==> src/rtl/mem_output_collector.sv <==
// Reassembles a descending-index word stream into one block.
// One collection buffer plus one output buffer for the consumer.
module mem_output_collector #(
    parameter int WORD_W    = 16,
    parameter int NUM_WORDS = 16,
    parameter int CNT_W     = $clog2(NUM_WORDS + 1)
) (
    input  logic                             clk,
    input  logic                             rst,
    input  logic                             flush,
    input  logic                             in_valid,
    input  logic [WORD_W-1:0]                in_word,
    output logic                             in_ready,
    output logic                             block_valid,
    output logic [NUM_WORDS-1:0][WORD_W-1:0] out_block,
    input  logic                             block_ack,
    output logic [CNT_W-1:0]                 word_count
);

    typedef enum logic {
        S_COLLECT,
        S_WAIT
    } state_t;

    typedef logic [NUM_WORDS-1:0][WORD_W-1:0] block_t;

    state_t state;
    block_t coll;
    block_t next_block;

    logic accept;
    logic last;
    logic ack_eff;

    assign in_ready = rst && (state == S_COLLECT);
    assign accept   = in_valid && in_ready && !flush;
    assign last     = (word_count == CNT_W'(NUM_WORDS - 1));
    assign ack_eff  = block_ack && block_valid;

    // Full block as it looks once the word arriving now lands in slot 0.
    always_comb begin
        next_block    = coll;
        next_block[0] = in_word;
    end

    // Collection, hand-off to the output buffer, and the COLLECT/WAIT FSM.
    always_ff @(posedge clk) begin
        if (!rst) begin
            state       <= S_COLLECT;
            word_count  <= '0;
            block_valid <= 1'b0;
            out_block   <= '0;
            coll        <= '0;
        end else begin
            // The first word of a block goes to the highest index.
            if (accept) begin
                for (int i = 0; i < NUM_WORDS; i++) begin
                    if (word_count == CNT_W'(NUM_WORDS - 1 - i)) begin
                        coll[i] <= in_word;
                    end
                end
            end

            if (flush) begin
                // Partial or pending block is dropped; an ack is still honoured.
                word_count <= '0;
                state      <= S_COLLECT;
                if (ack_eff) begin
                    block_valid <= 1'b0;
                end
            end else if (state == S_WAIT) begin
                if (ack_eff) begin
                    out_block   <= coll;
                    block_valid <= 1'b1;
                    word_count  <= '0;
                    state       <= S_COLLECT;
                end
            end else if (accept && last) begin
                if (!block_valid || block_ack) begin
                    out_block   <= next_block;
                    block_valid <= 1'b1;
                    word_count  <= '0;
                end else begin
                    state <= S_WAIT;
                end
            end else begin
                if (accept) begin
                    word_count <= word_count + CNT_W'(1);
                end
                if (ack_eff) begin
                    block_valid <= 1'b0;
                end
            end
        end
    end

endmodule

==> config.mk <==
export PLATFORM = ihp-sg13g2
export DESIGN_NAME = mem_output_collector
export DESIGN_NICKNAME = d
export VERILOG_FILES = /design/src/rtl/mem_output_collector.sv
export SDC_FILE = /design/constraint.sdc
export NUM_CORES = 1
export LEC_CHECK = 0
export BUFFER_PORTS_ARGS = -buffer_cell sg13g2_buf_2
export CORE_MARGIN = 30
export CORE_UTILIZATION = 45
export CTS_CLUSTER_SIZE = 5
export DETAILED_ROUTE_END_ITERATION = 10
export MAX_ROUTING_LAYER = Metal4
export PLACE_DENSITY = 0.65
export RECOVER_POWER = 100
export SYNTH_ARGS = -nofsm -noshare
export SYNTH_HDL_FRONTEND = slang
export SYNTH_SLANG_ARGS = --single-unit
==> constraint.sdc <==
create_clock -name clk -period 3.1 [get_ports clk]
set_clock_uncertainty 0.05 [all_clocks]
set_input_delay 0.155 -clock clk [delete_from_list [all_inputs] [get_ports clk]]
set_output_delay 0.155 -clock clk [all_outputs]
set_load 0.01 [all_outputs]
# After elaboration in Yosys (flattened, before gate mapping)
# Cells that the tools add are included.
# W data, S select, Z words.
# word_totals
register_bits	519
latchBits	0
mem_bits_rw	0
mem_bits_ro	0
in_bits	21
output_inout_bits	263
wordCells	109
memories	0
# classes
n_addsub	1
multipliers	0
div	0
n_lt_le_gt_ge	0
eq_ne	19
n_shift	0
n_mux	19
bitwise	3
reduce_logical	32
# op_table
cell	n
$mux W256	4
$eq A5 B4 Y1 const B	8
$reduce_and A2 Y1	17
$mux W5	5
$eq A5 B3 Y1 const B	4
$eq A5 B2 Y1 const B	2
$mux W1	10
$ne A3 B2 Y1 const B	2
$add A5 B1 Y5 const B	1
$eq A5 B1 Y1 const B	1
$logic_and A1 B1 Y1	5
$logic_not A5 Y1	1
$ne A4 B3 Y1 const B	1
$reduce_and A4 Y1	1
$reduce_bool A2 Y1	2
$not A1 Y1	3
$reduce_and A3 Y1	1
$reduce_bool A3 Y1	1
$logic_not A1 Y1	2
$ne A2 B1 Y1 const B	1
$reduce_or A2 Y1	1
$logic_or A1 B1 Y1	1

# Depth between registers and ports, before layout
# Gate-level depths: netlist of run 1.
# logic_depth
word_depth	8
depth_mapped	9

# Worst setup path after synthesis of run 1
# OpenSTA, ideal clock, no wires.
# synth_timing
path_type	register to register
startpoint	register state
endpoint	register out_block[100] in the netlist's numbering
setup_time_ns	0.122
arrival_ns	1.119
path_slack_ns	1.810
stages_incl_launch_ff	10
period_less_slack_ns	1.290
path_cell_list	dfrbpq_1 buf_8 nand2b_2 buf_8 nor3_2 a21o_2 buf_8 buf_16 buf_16 mux2_1
# synth_between
elab_chain_cells	7
word_cells_on_any_way	10
cone_classes	1 x eq/ne; 1 x mux; 1 x bitwise; 7 x reduce/logical
# synth_lines
item	line_no	rtl
from (decl)	27	state_t state;
from (signal assigned)	49	state <= S_COLLECT;
from (signal assigned)	67	state <= S_COLLECT;
from (signal assigned)	76	state <= S_COLLECT;
$not A1 Y1	35	assign in_ready = rst && (state == S_COLLECT);
$logic_and A1 B1 Y1	35	
$logic_and A1 B1 Y1 (2 in a row)	36	assign accept = in_valid && in_ready && !flush;
$logic_and A1 B1 Y1	78	end else if (accept && last) begin
$reduce_bool A2 Y1 (no source line)	-	
$reduce_and A4 Y1 (no source line)	-	
to (signal assigned)	73	out_block <= coll;
to (signal assigned)	80	out_block <= next_block;
to (decl)	15	output logic [NUM_WORDS-1:0][WORD_W-1:0] out_block,
# Parallel ways exist; a longest one is shown, timed or not.
# A chain may end at the register's enable or synchronous reset.

# Worst setup path in the final report of run 1
# layout_timing
startpoint	input port rst
endpoint	register out_block[107] in the netlist's numbering
# layout_between
elab_chain_cells	6
# layout_lines
item	line_no	rtl
from (decl)	9	input logic rst,
$logic_and A1 B1 Y1	35	
$logic_and A1 B1 Y1 (2 in a row)	36	
$logic_and A1 B1 Y1	78	
$reduce_bool A2 Y1 (no source line)	-	
$reduce_and A4 Y1 (no source line)	-	
# Parallel ways exist; a longest one is shown, timed or not.

==> results of run 1 <==
synthesized netlist by cell type, types with 2 or more instances:
cell	n	share of area
a21oi_1	169	0.034
and2_1	574	0.11
buf_1	124	0.020
buf_16	27	0.027
buf_2	14	0.0028
buf_4	37	0.012
buf_8	22	0.011
dfrbpq_1	519	0.56
mux2_1	368	0.15
nand2_1	104	0.017
nand2b_1	102	0.020
nand3_1	65	0.013
nand3b_1	2	0.00056
nand4_1	5	0.0012
nor2_1	6	0.00096
nor2b_1	5	0.0010
nor2b_2	2	0.00056
nor3_1	2	0.00040
nor3_2	2	0.00072
nor4_1	6	0.0014
o21ai_1	68	0.014
or2_1	2	0.00040
final timing paths:
kind                    end  slack (ns)  cells past startpoint
min               coll[179]        0.06                      3
max reg2reg  out_block[107]        0.73                      8
max          out_block[107]        0.57                     10
min reg2reg        coll[64]        0.25                      2
per-layer routing:
metal | share of wire | global-route usage
Metal2 | 0.53 | 0.2101
Metal3 | 0.46 | 0.1506
Metal5 | 0 | -
Metal4 | 0.012 | 0.0004713
power by group:
| group | internal, mW | switching (mW) |
|---|---|---|
| clock network | 6.01 | 2.44 |
| registers | 9.10 | 0.00345 |
| logic | 0.0659 | 0.258 |
cells in the final DEF (no fill, tap or decap):
| cell | instances |
|---|---|
| a21o_1 | 1 |
| a21oi_1 | 169 |
| a221oi_1 | 1 |
| and2_1 | 574 |
| and4_1 | 1 |
| buf_1 | 548 |
| buf_16 | 129 |
| buf_2 | 18 |
| dfrbpq_1 | 519 |
| dlygate4sd3_1 | 15 |
| inv_1 | 2 |
| inv_2 | 1 |
| mux2_1 | 368 |
| nand2_1 | 104 |
| nand2b_1 | 102 |
| nand2b_2 | 1 |
| nand3_1 | 65 |
| nand3b_1 | 2 |
| nand4_1 | 5 |
| nor2_1 | 6 |
| nor2b_1 | 6 |
| nor2b_2 | 1 |
| nor3_1 | 3 |
| nor3_2 | 1 |
| nor4_1 | 7 |
| o21ai_1 | 68 |
| or2_1 | 2 |
| tiehi | 519 |
through the flow:
step	hold WS, ns	power, mW	util	area, µm²	worst slack, ns
2_1_floorplan	0.2268	9.358	-	49220	1.810
3_3_place_gp	0.2428	9.464	0.5017	50540	1.022
3_5_place_dp	0.2434	9.470	0.5017	50540	0.9327
4_1_cts	0.001024	17.94	0.5621	56630	0.9094
5_1_grt	0.002213	18.26	0.5572	56140	0.4153
6_report	0.05861	17.88	0.5572	56140	0.5699
layout make-up:
| class | count | area (µm²) | share of cell area |
|---|---|---|---|
| Sequential cell | 519 | 25430 | 0.4529 |
| Clock inverter | 1 | 5.443 | 0.00009697 |
| Inverter | 2 | 12.70 | 0.0002263 |
| Tie cell | 519 | 3767 | 0.06710 |
| Multi-Input combinational cell | 1487 | 16690 | 0.2973 |
| Clock buffer | 129 | 5851 | 0.1042 |
| Timing Repair Buffer | 581 | 4385 | 0.07812 |
state kept, by name, indices dropped and copies added, names as in the netlist:
signal and flops:
coll 256, out_block 256, word_count 5, block_valid 1, state 1
kinds of logic after synthesis:
group,count (synthesis),share of synthesized area
flops,519,0.5592
mux,368,0.1469
compound gates,239,0.04793
other cells,1,0.0001596
buf+inv,226,0.07303
simple gates,880,0.1728
worst max-delay path: cells and delay by family:
kind	cells	cell delay (ns)
AND/OR/NAND/NOR	2	0.43
multiplexers	1	0.22
AO/OA/AOI/OAI	1	0.32
buffers and inverters	6	1.57
==> impl_metrics.py, run 1 <==
metrics = {
    "clock_network": {
        "cts_resized": 0,
        "numCtsBuffers": 121,
        "cts_buffer_depth": 3,
        "cts_root_buf": "buf_16",
        "clk_pin_slew_ns": 0.02,
        "htreeDepth": 4,
        "hold_buffers": 14,
        "cts_setup_buffers": 0,
        "cts.sinks": 519,
        "clk_latency_ns": 0.35,
        "cts_tree": "built",
    },
    "setup_path": {
        "setup.worst_path.class": "in -> reg",
        "critPathArrivalTime_ns": 2.70,
        "crit_chain": "dlygate4sd3_1 > buf_1 > nand2b_1 > buf_1 > nor3_1 > a21o_1 > buf_1 > buf_1 > buf_1 > mux2_1",
        "worstReg2RegStart": "word_count[1]",
        "crit_fanout": 8,
        "critical_path.slowest_cell": "dlygate4sd3_1",
        "crit_path_end_kind": "flip-flop",
        "cp_common_cell": "buf_1",
        "critical_path_required_ns": 3.27,
        "start_kind": "input port",
        "critPathLaunch": "rst",
        "slowest_delay_ns": 0.36,
    },
    "synthesis": {
        "ys_ff_latch": 519,
        "synthFlopType": "dfrbpq_1",
        "netlist_area_um2": 45470,
        "synth_area_per_cell_um2": 20.36,
        "syn_inst": 2233,
        "synth_cell_types": 30,
        "ys_warn_count": 1,
        "synth_seq_area_share": 0.5592,
    },
    "global_routing": {
        "grt_pass1_wl_um": 144500,
        "grt_overflow": 0,
        "grt_pass1_vias": 18940,
        "antenna_found_initial": 0,
        "globalRouteTotalUtil": 0.1228,
        "grt_max_degree": 17,
    },
    "timing": {
        "final-setup-viol-count": 0,
        "rsz0062_at_grt": "no",
        "slew_violations": 0,
        "hold_violations": 0,
        "fmax_mhz": 395.2,
        "period_share": 0.8162,
        "tns_ns": 0,
        "max_slew_margin": 0.6835,
        "drv_fanout": 1,
        "tightest_slew_ns": 0.7936,
        "fin_crit_ns": 2.530,
    },
    "min_path": {
        "hp-start": "in_word[3]",
        "hold_path.class": "in -> reg",
    },
    "route": {
        "metal3WireLength_um": 45320,
        "route.metal4.wl_um": 1199,
        "dr.pass1.iters": 5,
        "viasPerCell": 5.359,
        "wire_per_inst_um": 30.28,
        "ant_nets": 0,
        "drt_iter0_drc": 785,
        "drt-metal2-wl_um": 51530,
        "vias": 17350,
        "drc_errors": 0,
        "routed_wl_um": 98050,
    },
    "run": {
        "max_cap_viol_count": 0,
    },
    "place": {
        "hpwlAfterDp_um": 75650,
        "portBuffers": 283,
        "place_congestion": 0.6674,
        "placedCellCount": 3093,
    },
    "floorplan": {
        "taps": 0,
        "initial_core_util": 0.4513,
        "core_area_um2": 100700,
        "num_rows": 84,
        "dieArea_um2": 142800,
        "io_pins": 284,
        "die_w_um": 377.9,
        "fp.dieH_um": 377.9,
    },
    "pwr": {
        "max-vdd-ir-drop_mv": 7.658,
        "p_leak_nw": 3152,
        "power_per_cell_area_nw_per_um2": 318.6,
    },
    "final_layout": {
        "drive_gt1_frac": 0.04663,
        "diodes": 0,
        "fin_nets": 3252,
        "area_growth_pct": 23.47,
        "final_cells": 3238,
        "fill_cells": 5349,
    },
    "status": {
        "violations": "max-fanout violations",
        "outcome": "complete, but fails checks",
    },
}
(Power assumes the default switching activity.)
==> inputs of run 2 (changes only) <==
- ABC_AREA: unset -> 1
- PLACE_DENSITY: 0.65 -> 0.66
- clock period: 3.1 -> 2.5 ns (I/O delays scaled with it)
==> run 2 against run 1 <==
Against the previous run:
- the run still ends with max-fanout violations unresolved
- largest power group unchanged
- largest cell class unchanged
- cell count decreased by 0.99%
- sequential power increased by 24%
- critical path depth up 4
- cell area decreased by 6.1%
- combinational power is 18% higher
- die area decreased by 6.9%
==> impl_metrics.py, run 2 <==
metrics = {
    "timing": {
        "fmax_mhz": 450.1,
        "hold_violations": 0,
        "fin_crit_ns": 2.222,
        "max_slew_margin": 0.8188,
        "rsz0062_at_grt": "no",
        "period_share": 0.8887,
        "tns_ns": 0,
        "slew_violations": 0,
        "tightest_slew_ns": 0.4542,
        "drv_fanout": 1,
        "final-setup-viol-count": 0,
    },
    "floorplan": {
        "core_area_um2": 92030,
        "io_pins": 284,
        "initial_core_util": 0.4537,
        "fp.dieH_um": 364.6,
        "dieArea_um2": 132900,
        "taps": 0,
        "die_w_um": 364.6,
        "num_rows": 80,
    },
    "synthesis": {
        "ys_warn_count": 1,
        "synth.top_cells.by_count": "519 x dfrbpq_1, 428 x nor2_1, 278 x a21oi_1, 259 x o21ai_1, 241 x nor3_2",
        "synth_top_cell_area_share": 0.6089,
        "synth.most_common_cell": "dfrbpq_1",
        "synth_area_per_cell_um2": 19.15,
        "netlist_area_um2": 41760,
        "synth_seq_area_share": 0.6089,
        "syn_inst": 2180,
        "synth_top_cells_by_area": "dfrbpq_1 61%, nor3_2 9.4%, nor2_1 7.4%",
        "synth_top_cell_by_area": "dfrbpq_1",
        "ys_ff_latch": 519,
        "synthFlopType": "dfrbpq_1",
        "synth_cell_types": 21,
    },
    "final_layout": {
        "final_cell_mix": "519 x dfrbpq_1, 519 x tiehi, 519 x buf_1, 501 x nor2_1, 278 x a21oi_1",
        "fill_cells": 4928,
        "seq_area_um2": 25430,
        "reg.largest.list": "coll (256), out_block (256), word_count (5)",
        "area_growth_pct": 26.29,
        "drive_gt1_frac": 0.1089,
        "diodes": 0,
        "fin_nets": 3220,
        "final_cells": 3206,
        "multi_input_area_um2": 12800,
    },
    "route": {
        "viasPerCell": 5.505,
        "routed_wl_um": 94680,
        "drc_errors": 0,
        "ant_nets": 0,
        "vias": 17650,
        "drt_iter0_drc": 914,
        "wire_per_inst_um": 29.53,
        "dr.pass1.iters": 5,
    },
    "pwr": {
        "max-vdd-ir-drop_mv": 11.31,
        "combPwrFrac": 0.017,
        "p_seq_frac": 0.510,
        "p_leak_nw": 2771,
        "p_clk_frac": 0.473,
        "swShare": 0.1501,
        "power_per_cell_area_nw_per_um2": 419.8,
        "p_int_mw": 18.81,
        "p_sw_mw": 3.322,
    },
    "min_path": {
        "hp-start": "in_valid",
        "min_path_cells": 5,
        "hold_end": "state",
        "hold_path.class": "in -> reg",
    },
    "setup_path": {
        "crit_fanout": 8,
        "critical_path_required_ns": 2.65,
        "crit_path_end_kind": "flip-flop",
        "worstReg2RegStart": "state",
        "setup.worst_path.class": "in -> reg",
        "reg2reg_slack_ns": 0.40,
        "start_kind": "input port",
        "critPathArrivalTime_ns": 2.37,
        "r2r_end": "out_block[158]",
        "r2r_cells": 12,
    },
    "clock_network": {
        "cts_root_buf": "buf_16",
        "numCtsBuffers": 121,
        "cts_resized": 0,
        "clk_pin_slew_ns": 0.02,
        "cts.sinks": 519,
        "htreeDepth": 4,
        "cts_tree": "built",
        "cts_buffer_depth": 3,
        "cts_setup_buffers": 0,
        "clk_latency_ns": 0.35,
        "hold_buffers": 19,
    },
    "place": {
        "hpwlAfterDp_um": 73390,
        "place_congestion": 0.6637,
        "portBuffers": 283,
        "placedCellCount": 3057,
    },
    "status": {
        "outcome": "complete, but fails checks",
        "violations": "max-fanout violations",
    },
    "global_routing": {
        "use_metal4": 0.001740,
        "antenna_found_initial": 0,
        "grt_max_degree": 17,
        "use_metal3": 0.1496,
        "grt_pass1_wl_um": 139900,
        "grt_util_metal2": 0.2240,
        "grt_overflow": 0,
        "globalRouteTotalUtil": 0.1270,
        "grt_pass1_vias": 18480,
        "top_usage_layer": "Metal2",
    },
    "run": {
        "max_cap_viol_count": 0,
    },
}
## run 2: power by group through the flow
stage | clock network (mW) | logic (mW) | registers (mW)
2_1_floorplan | 0 | 0.224 | 11.4
3_3_place_gp | 0 | 0.357 | 11.4
3_5_place_dp | 0 | 0.359 | 11.4
4_1_cts | 10.5 | 0.383 | 11.3
5_1_grt | 10.9 | 0.435 | 11.3
6_report | 10.5 | 0.385 | 11.3
## run 2: worst max-delay path: stages
cell           delay [ns]
dlygate4sd3_1        0.36
buf_2                0.10
inv_1                0.05
nand2_1              0.17
nor3_2               0.22
nand2_1              0.25
nand2_2              0.08
nand2_2              0.13
inv_4                0.11
buf_1                0.18
buf_1                0.20
buf_1                0.20
nor2_1               0.07
nor3_1               0.11
## run 2: cell type report
type	count	share of cell area
Clock buffer	129	0.1110
Clock inverter	1	0.0001032
Inverter	90	0.009427
Multi-Input combinational cell	1380	0.2427
Sequential cell	519	0.4821
Tie cell	519	0.07143
Timing Repair Buffer	568	0.08323
## run 2: how the worst max path moves through the flow
| stage | from | to | slack (ns) | cells past startpoint |
|---|---|---|---|---|
| finish | flush | out_block[158] | 0.28 | 14 |
| global route | flush | out_block[158] | 0.10 | 14 |
| CTS | flush | out_block[197] | 0.39 | 14 |
| detailed placement | flush | out_block[228] | 0.39 | 13 |
| global placement | flush | out_block[227] | 0.45 | 13 |
| floorplan | state | out_block[0] | 1.17 | 14 |
## run 2: through the flow
| stage | area, µm² | setup WS [ns] | hold slack (ns) | power (mW) | util |
|---|---|---|---|---|---|
| 6_report | 52740 | 0.2784 | 0.1187 | 22.14 | 0.5730 |
| 5_1_grt | 52740 | 0.1043 | 0.1170 | 22.59 | 0.5730 |
| 4_1_cts | 54130 | 0.3880 | 0.08057 | 22.21 | 0.5882 |
| 3_5_place_dp | 47960 | 0.3857 | 0.2310 | 11.73 | 0.5212 |
| 3_3_place_gp | 47960 | 0.4513 | 0.2261 | 11.73 | 0.5212 |
| 2_1_floorplan | 45520 | 1.169 | 0.2160 | 11.59 | - |
## run 2: routing by layer
layer | wire length, µm | vias up
Metal1 | - | 9214
Metal5 | 0 | -
Metal3 | 42550 | 259
Metal4 | 1882 | 0
Metal2 | 50250 | 8175
## run 2: kinds of logic after synthesis
logic type	after synthesis	synth area share
simple gates	843	0.2107
other cells	1	0.0001738
compound gates	537	0.1167
flops	519	0.6089
buf+inv	280	0.06353
==> inputs of run 3 (changes only) <==
- RECOVER_POWER: 100 -> unset
==> run 3 against run 2 <==
Against the previous run:
- the run still ends with max-fanout violations unresolved
- first-iteration DRC count grew 0.55%
- clock power about the same
- cell area grew 2.6%
- core utilization grew 1.5 points
- critical path depth did not move
==> impl_metrics.py, run 3 (same netlist as run 2, synthesis figures left out) <==
metrics = {
    "place": {
        "portBuffers": 283,
        "hpwlAfterDp_um": 73390,
        "place_congestion": 0.6637,
        "preCtsSetupSlack_ns": 0.3857,
    },
    "pwr": {
        "swShare": 0.1499,
        "p_sw_mw": 3.317,
        "combPwrFrac": 0.018,
        "p_clk_frac": 0.472,
        "p_seq_frac": 0.510,
        "p_int_mw": 18.81,
        "p_leak_nw": 2747,
        "max-vdd-ir-drop_mv": 11.44,
        "power_per_cell_area_nw_per_um2": 408.9,
    },
    "route": {
        "dr.pass1.iters": 5,
        "routed_wl_um": 94860,
        "viasPerCell": 5.485,
        "vias": 17590,
        "drc_errors": 0,
        "drt_iter0_drc": 919,
        "wire_per_inst_um": 29.59,
        "ant_nets": 0,
    },
    "timing": {
        "slew_violations": 0,
        "max_slew_margin": 0.8238,
        "drv_fanout": 1,
        "final-setup-viol-count": 0,
        "rsz0062_at_grt": "no",
        "fmax_mhz": 456.3,
        "fin_ws_ns": 0.3087,
        "fin_crit_ns": 2.191,
        "tightest_slew_ns": 0.4417,
        "hold_slack_ns": 0.1390,
        "tns_ns": 0,
        "period_share": 0.8765,
        "hold_violations": 0,
    },
    "global_routing": {
        "globalRouteTotalUtil": 0.1270,
        "grt_pass1_wl_um": 139900,
        "grt_pass1_vias": 18480,
        "antenna_found_initial": 0,
        "grt_max_degree": 17,
        "grt_overflow": 0,
    },
    "clock_network": {
        "cts_resized": 0,
        "cts_root_buf": "buf_16",
        "htreeDepth": 4,
        "numCtsBuffers": 121,
        "cts_buffer_depth": 3,
        "clk_latency_ns": 0.35,
        "cts.sinks": 519,
        "cts_tree": "built",
        "clk_pin_slew_ns": 0.02,
    },
    "floorplan": {
        "initial_core_util": 0.4537,
        "io_pins": 284,
        "num_rows": 80,
        "die_w_um": 364.6,
        "core_area_um2": 92030,
        "taps": 0,
        "fp.dieH_um": 364.6,
        "dieArea_um2": 132900,
    },
    "final_layout": {
        "fin_nets": 3220,
        "fill_cells": 4710,
        "final_cell_mix": "519 x dfrbpq_1, 519 x tiehi, 428 x nor2_1, 291 x buf_2, 278 x a21oi_1",
        "reg.largest.list": "coll (256), out_block (256), word_count (5)",
        "area_growth_pct": 29.63,
        "drive_gt1_frac": 0.2442,
        "diodes": 0,
    },
    "min_path": {
        "hp-start": "in_valid",
        "hold_path.class": "in -> reg",
        "hold_end": "state",
        "min_path_cells": 5,
    },
    "setup_path": {
        "setup.worst_path.class": "in -> reg",
        "crit_fanout": 8,
        "critPathArrivalTime_ns": 2.36,
        "start_kind": "input port",
        "r2r_end": "out_block[214]",
        "worstReg2RegStart": "state",
        "reg2reg_slack_ns": 0.35,
        "critical_path_required_ns": 2.67,
        "r2r_cells": 12,
        "crit_path_end_kind": "flip-flop",
    },
    "status": {
        "violations": "max-fanout violations",
        "outcome": "complete, but fails checks",
    },
    "run": {
        "max_cap_viol_count": 0,
    },
}
## run 3: cell count changes in the layout (fill, tap and decap cells not counted)
cell	previous run	this run
buf_1	519	252
inv_2	1	11
buf_2	26	291
nor3_1	100	17
nor3_2	158	241
nand2_1	12	11
inv_1	89	79
buf_4	2	3
nand2_2	3	4
nor2_2	27	100
nor2_1	501	428
buf_8	2	3
## run 3: worst max path at each step
stage	from	endpoint	slack, ns	depth (start not counted)
CTS	flush	out_block[197]	0.39	14
global route	flush	out_block[215]	0.20	14
global placement	flush	out_block[227]	0.45	13
detailed placement	flush	out_block[228]	0.39	13
finish	flush	out_block[214]	0.31	14
floorplan	state	out_block[0]	1.17	14
## run 3: timing repair
item / CTS / global route
hold buffers: 19 / 0
setup buffers: 0 / 0
hold endpoints to repair: 52 / 0
## run 3: through the flow
stage                     power, mW  instances  cell area [µm²]    util
after floorplan               11.59       2698            45520       -
after global placement        11.73       3057            47960  0.5212
after detailed placement      11.73       3057            47960  0.5212
after CTS                     22.21       3206            54130  0.5882
after global routing          22.60       3206            54130  0.5882
final                         22.13       3206            54130  0.5882
## run 3: cell type report
class | count | area [µm²] | share of cell area
sequential | 519 | 25430 | 0.4697
timing repair buffer | 568 | 4893 | 0.09040
clock inverter | 1 | 5.443 | 0.0001006
multi-input combinational | 1380 | 13670 | 0.2526
inverter | 90 | 515.3 | 0.009520
tie | 519 | 3767 | 0.06959
clock buffer | 129 | 5851 | 0.1081
## run 3: metal layers
layer	GRT usage	routed length (µm)	part of all wire
Metal2	0.2240	50490	0.53
Metal5	-	0	0
Metal4	0.001740	1857	0.020
Metal3	0.1496	42520	0.45
## run 3: power groups by stage
stage	clock [mW]	combinational (mW)	sequential, mW
after global routing	10.9	0.444	11.3
after global placement	0	0.357	11.4
after detailed placement	0	0.359	11.4
final	10.4	0.395	11.3
after CTS	10.5	0.383	11.3
after floorplan	0	0.224	11.4
## run 3: critical path, stage by stage
cell	delay (ns)
dlygate4sd3_1	0.36
buf_2	0.10
inv_1	0.06
nand2_2	0.11
nor3_2	0.20
nand2_1	0.24
nand2_2	0.08
nand2_2	0.13
buf_1	0.17
buf_1	0.19
buf_1	0.20
buf_1	0.24
nor2_2	0.10
nor3_2	0.05
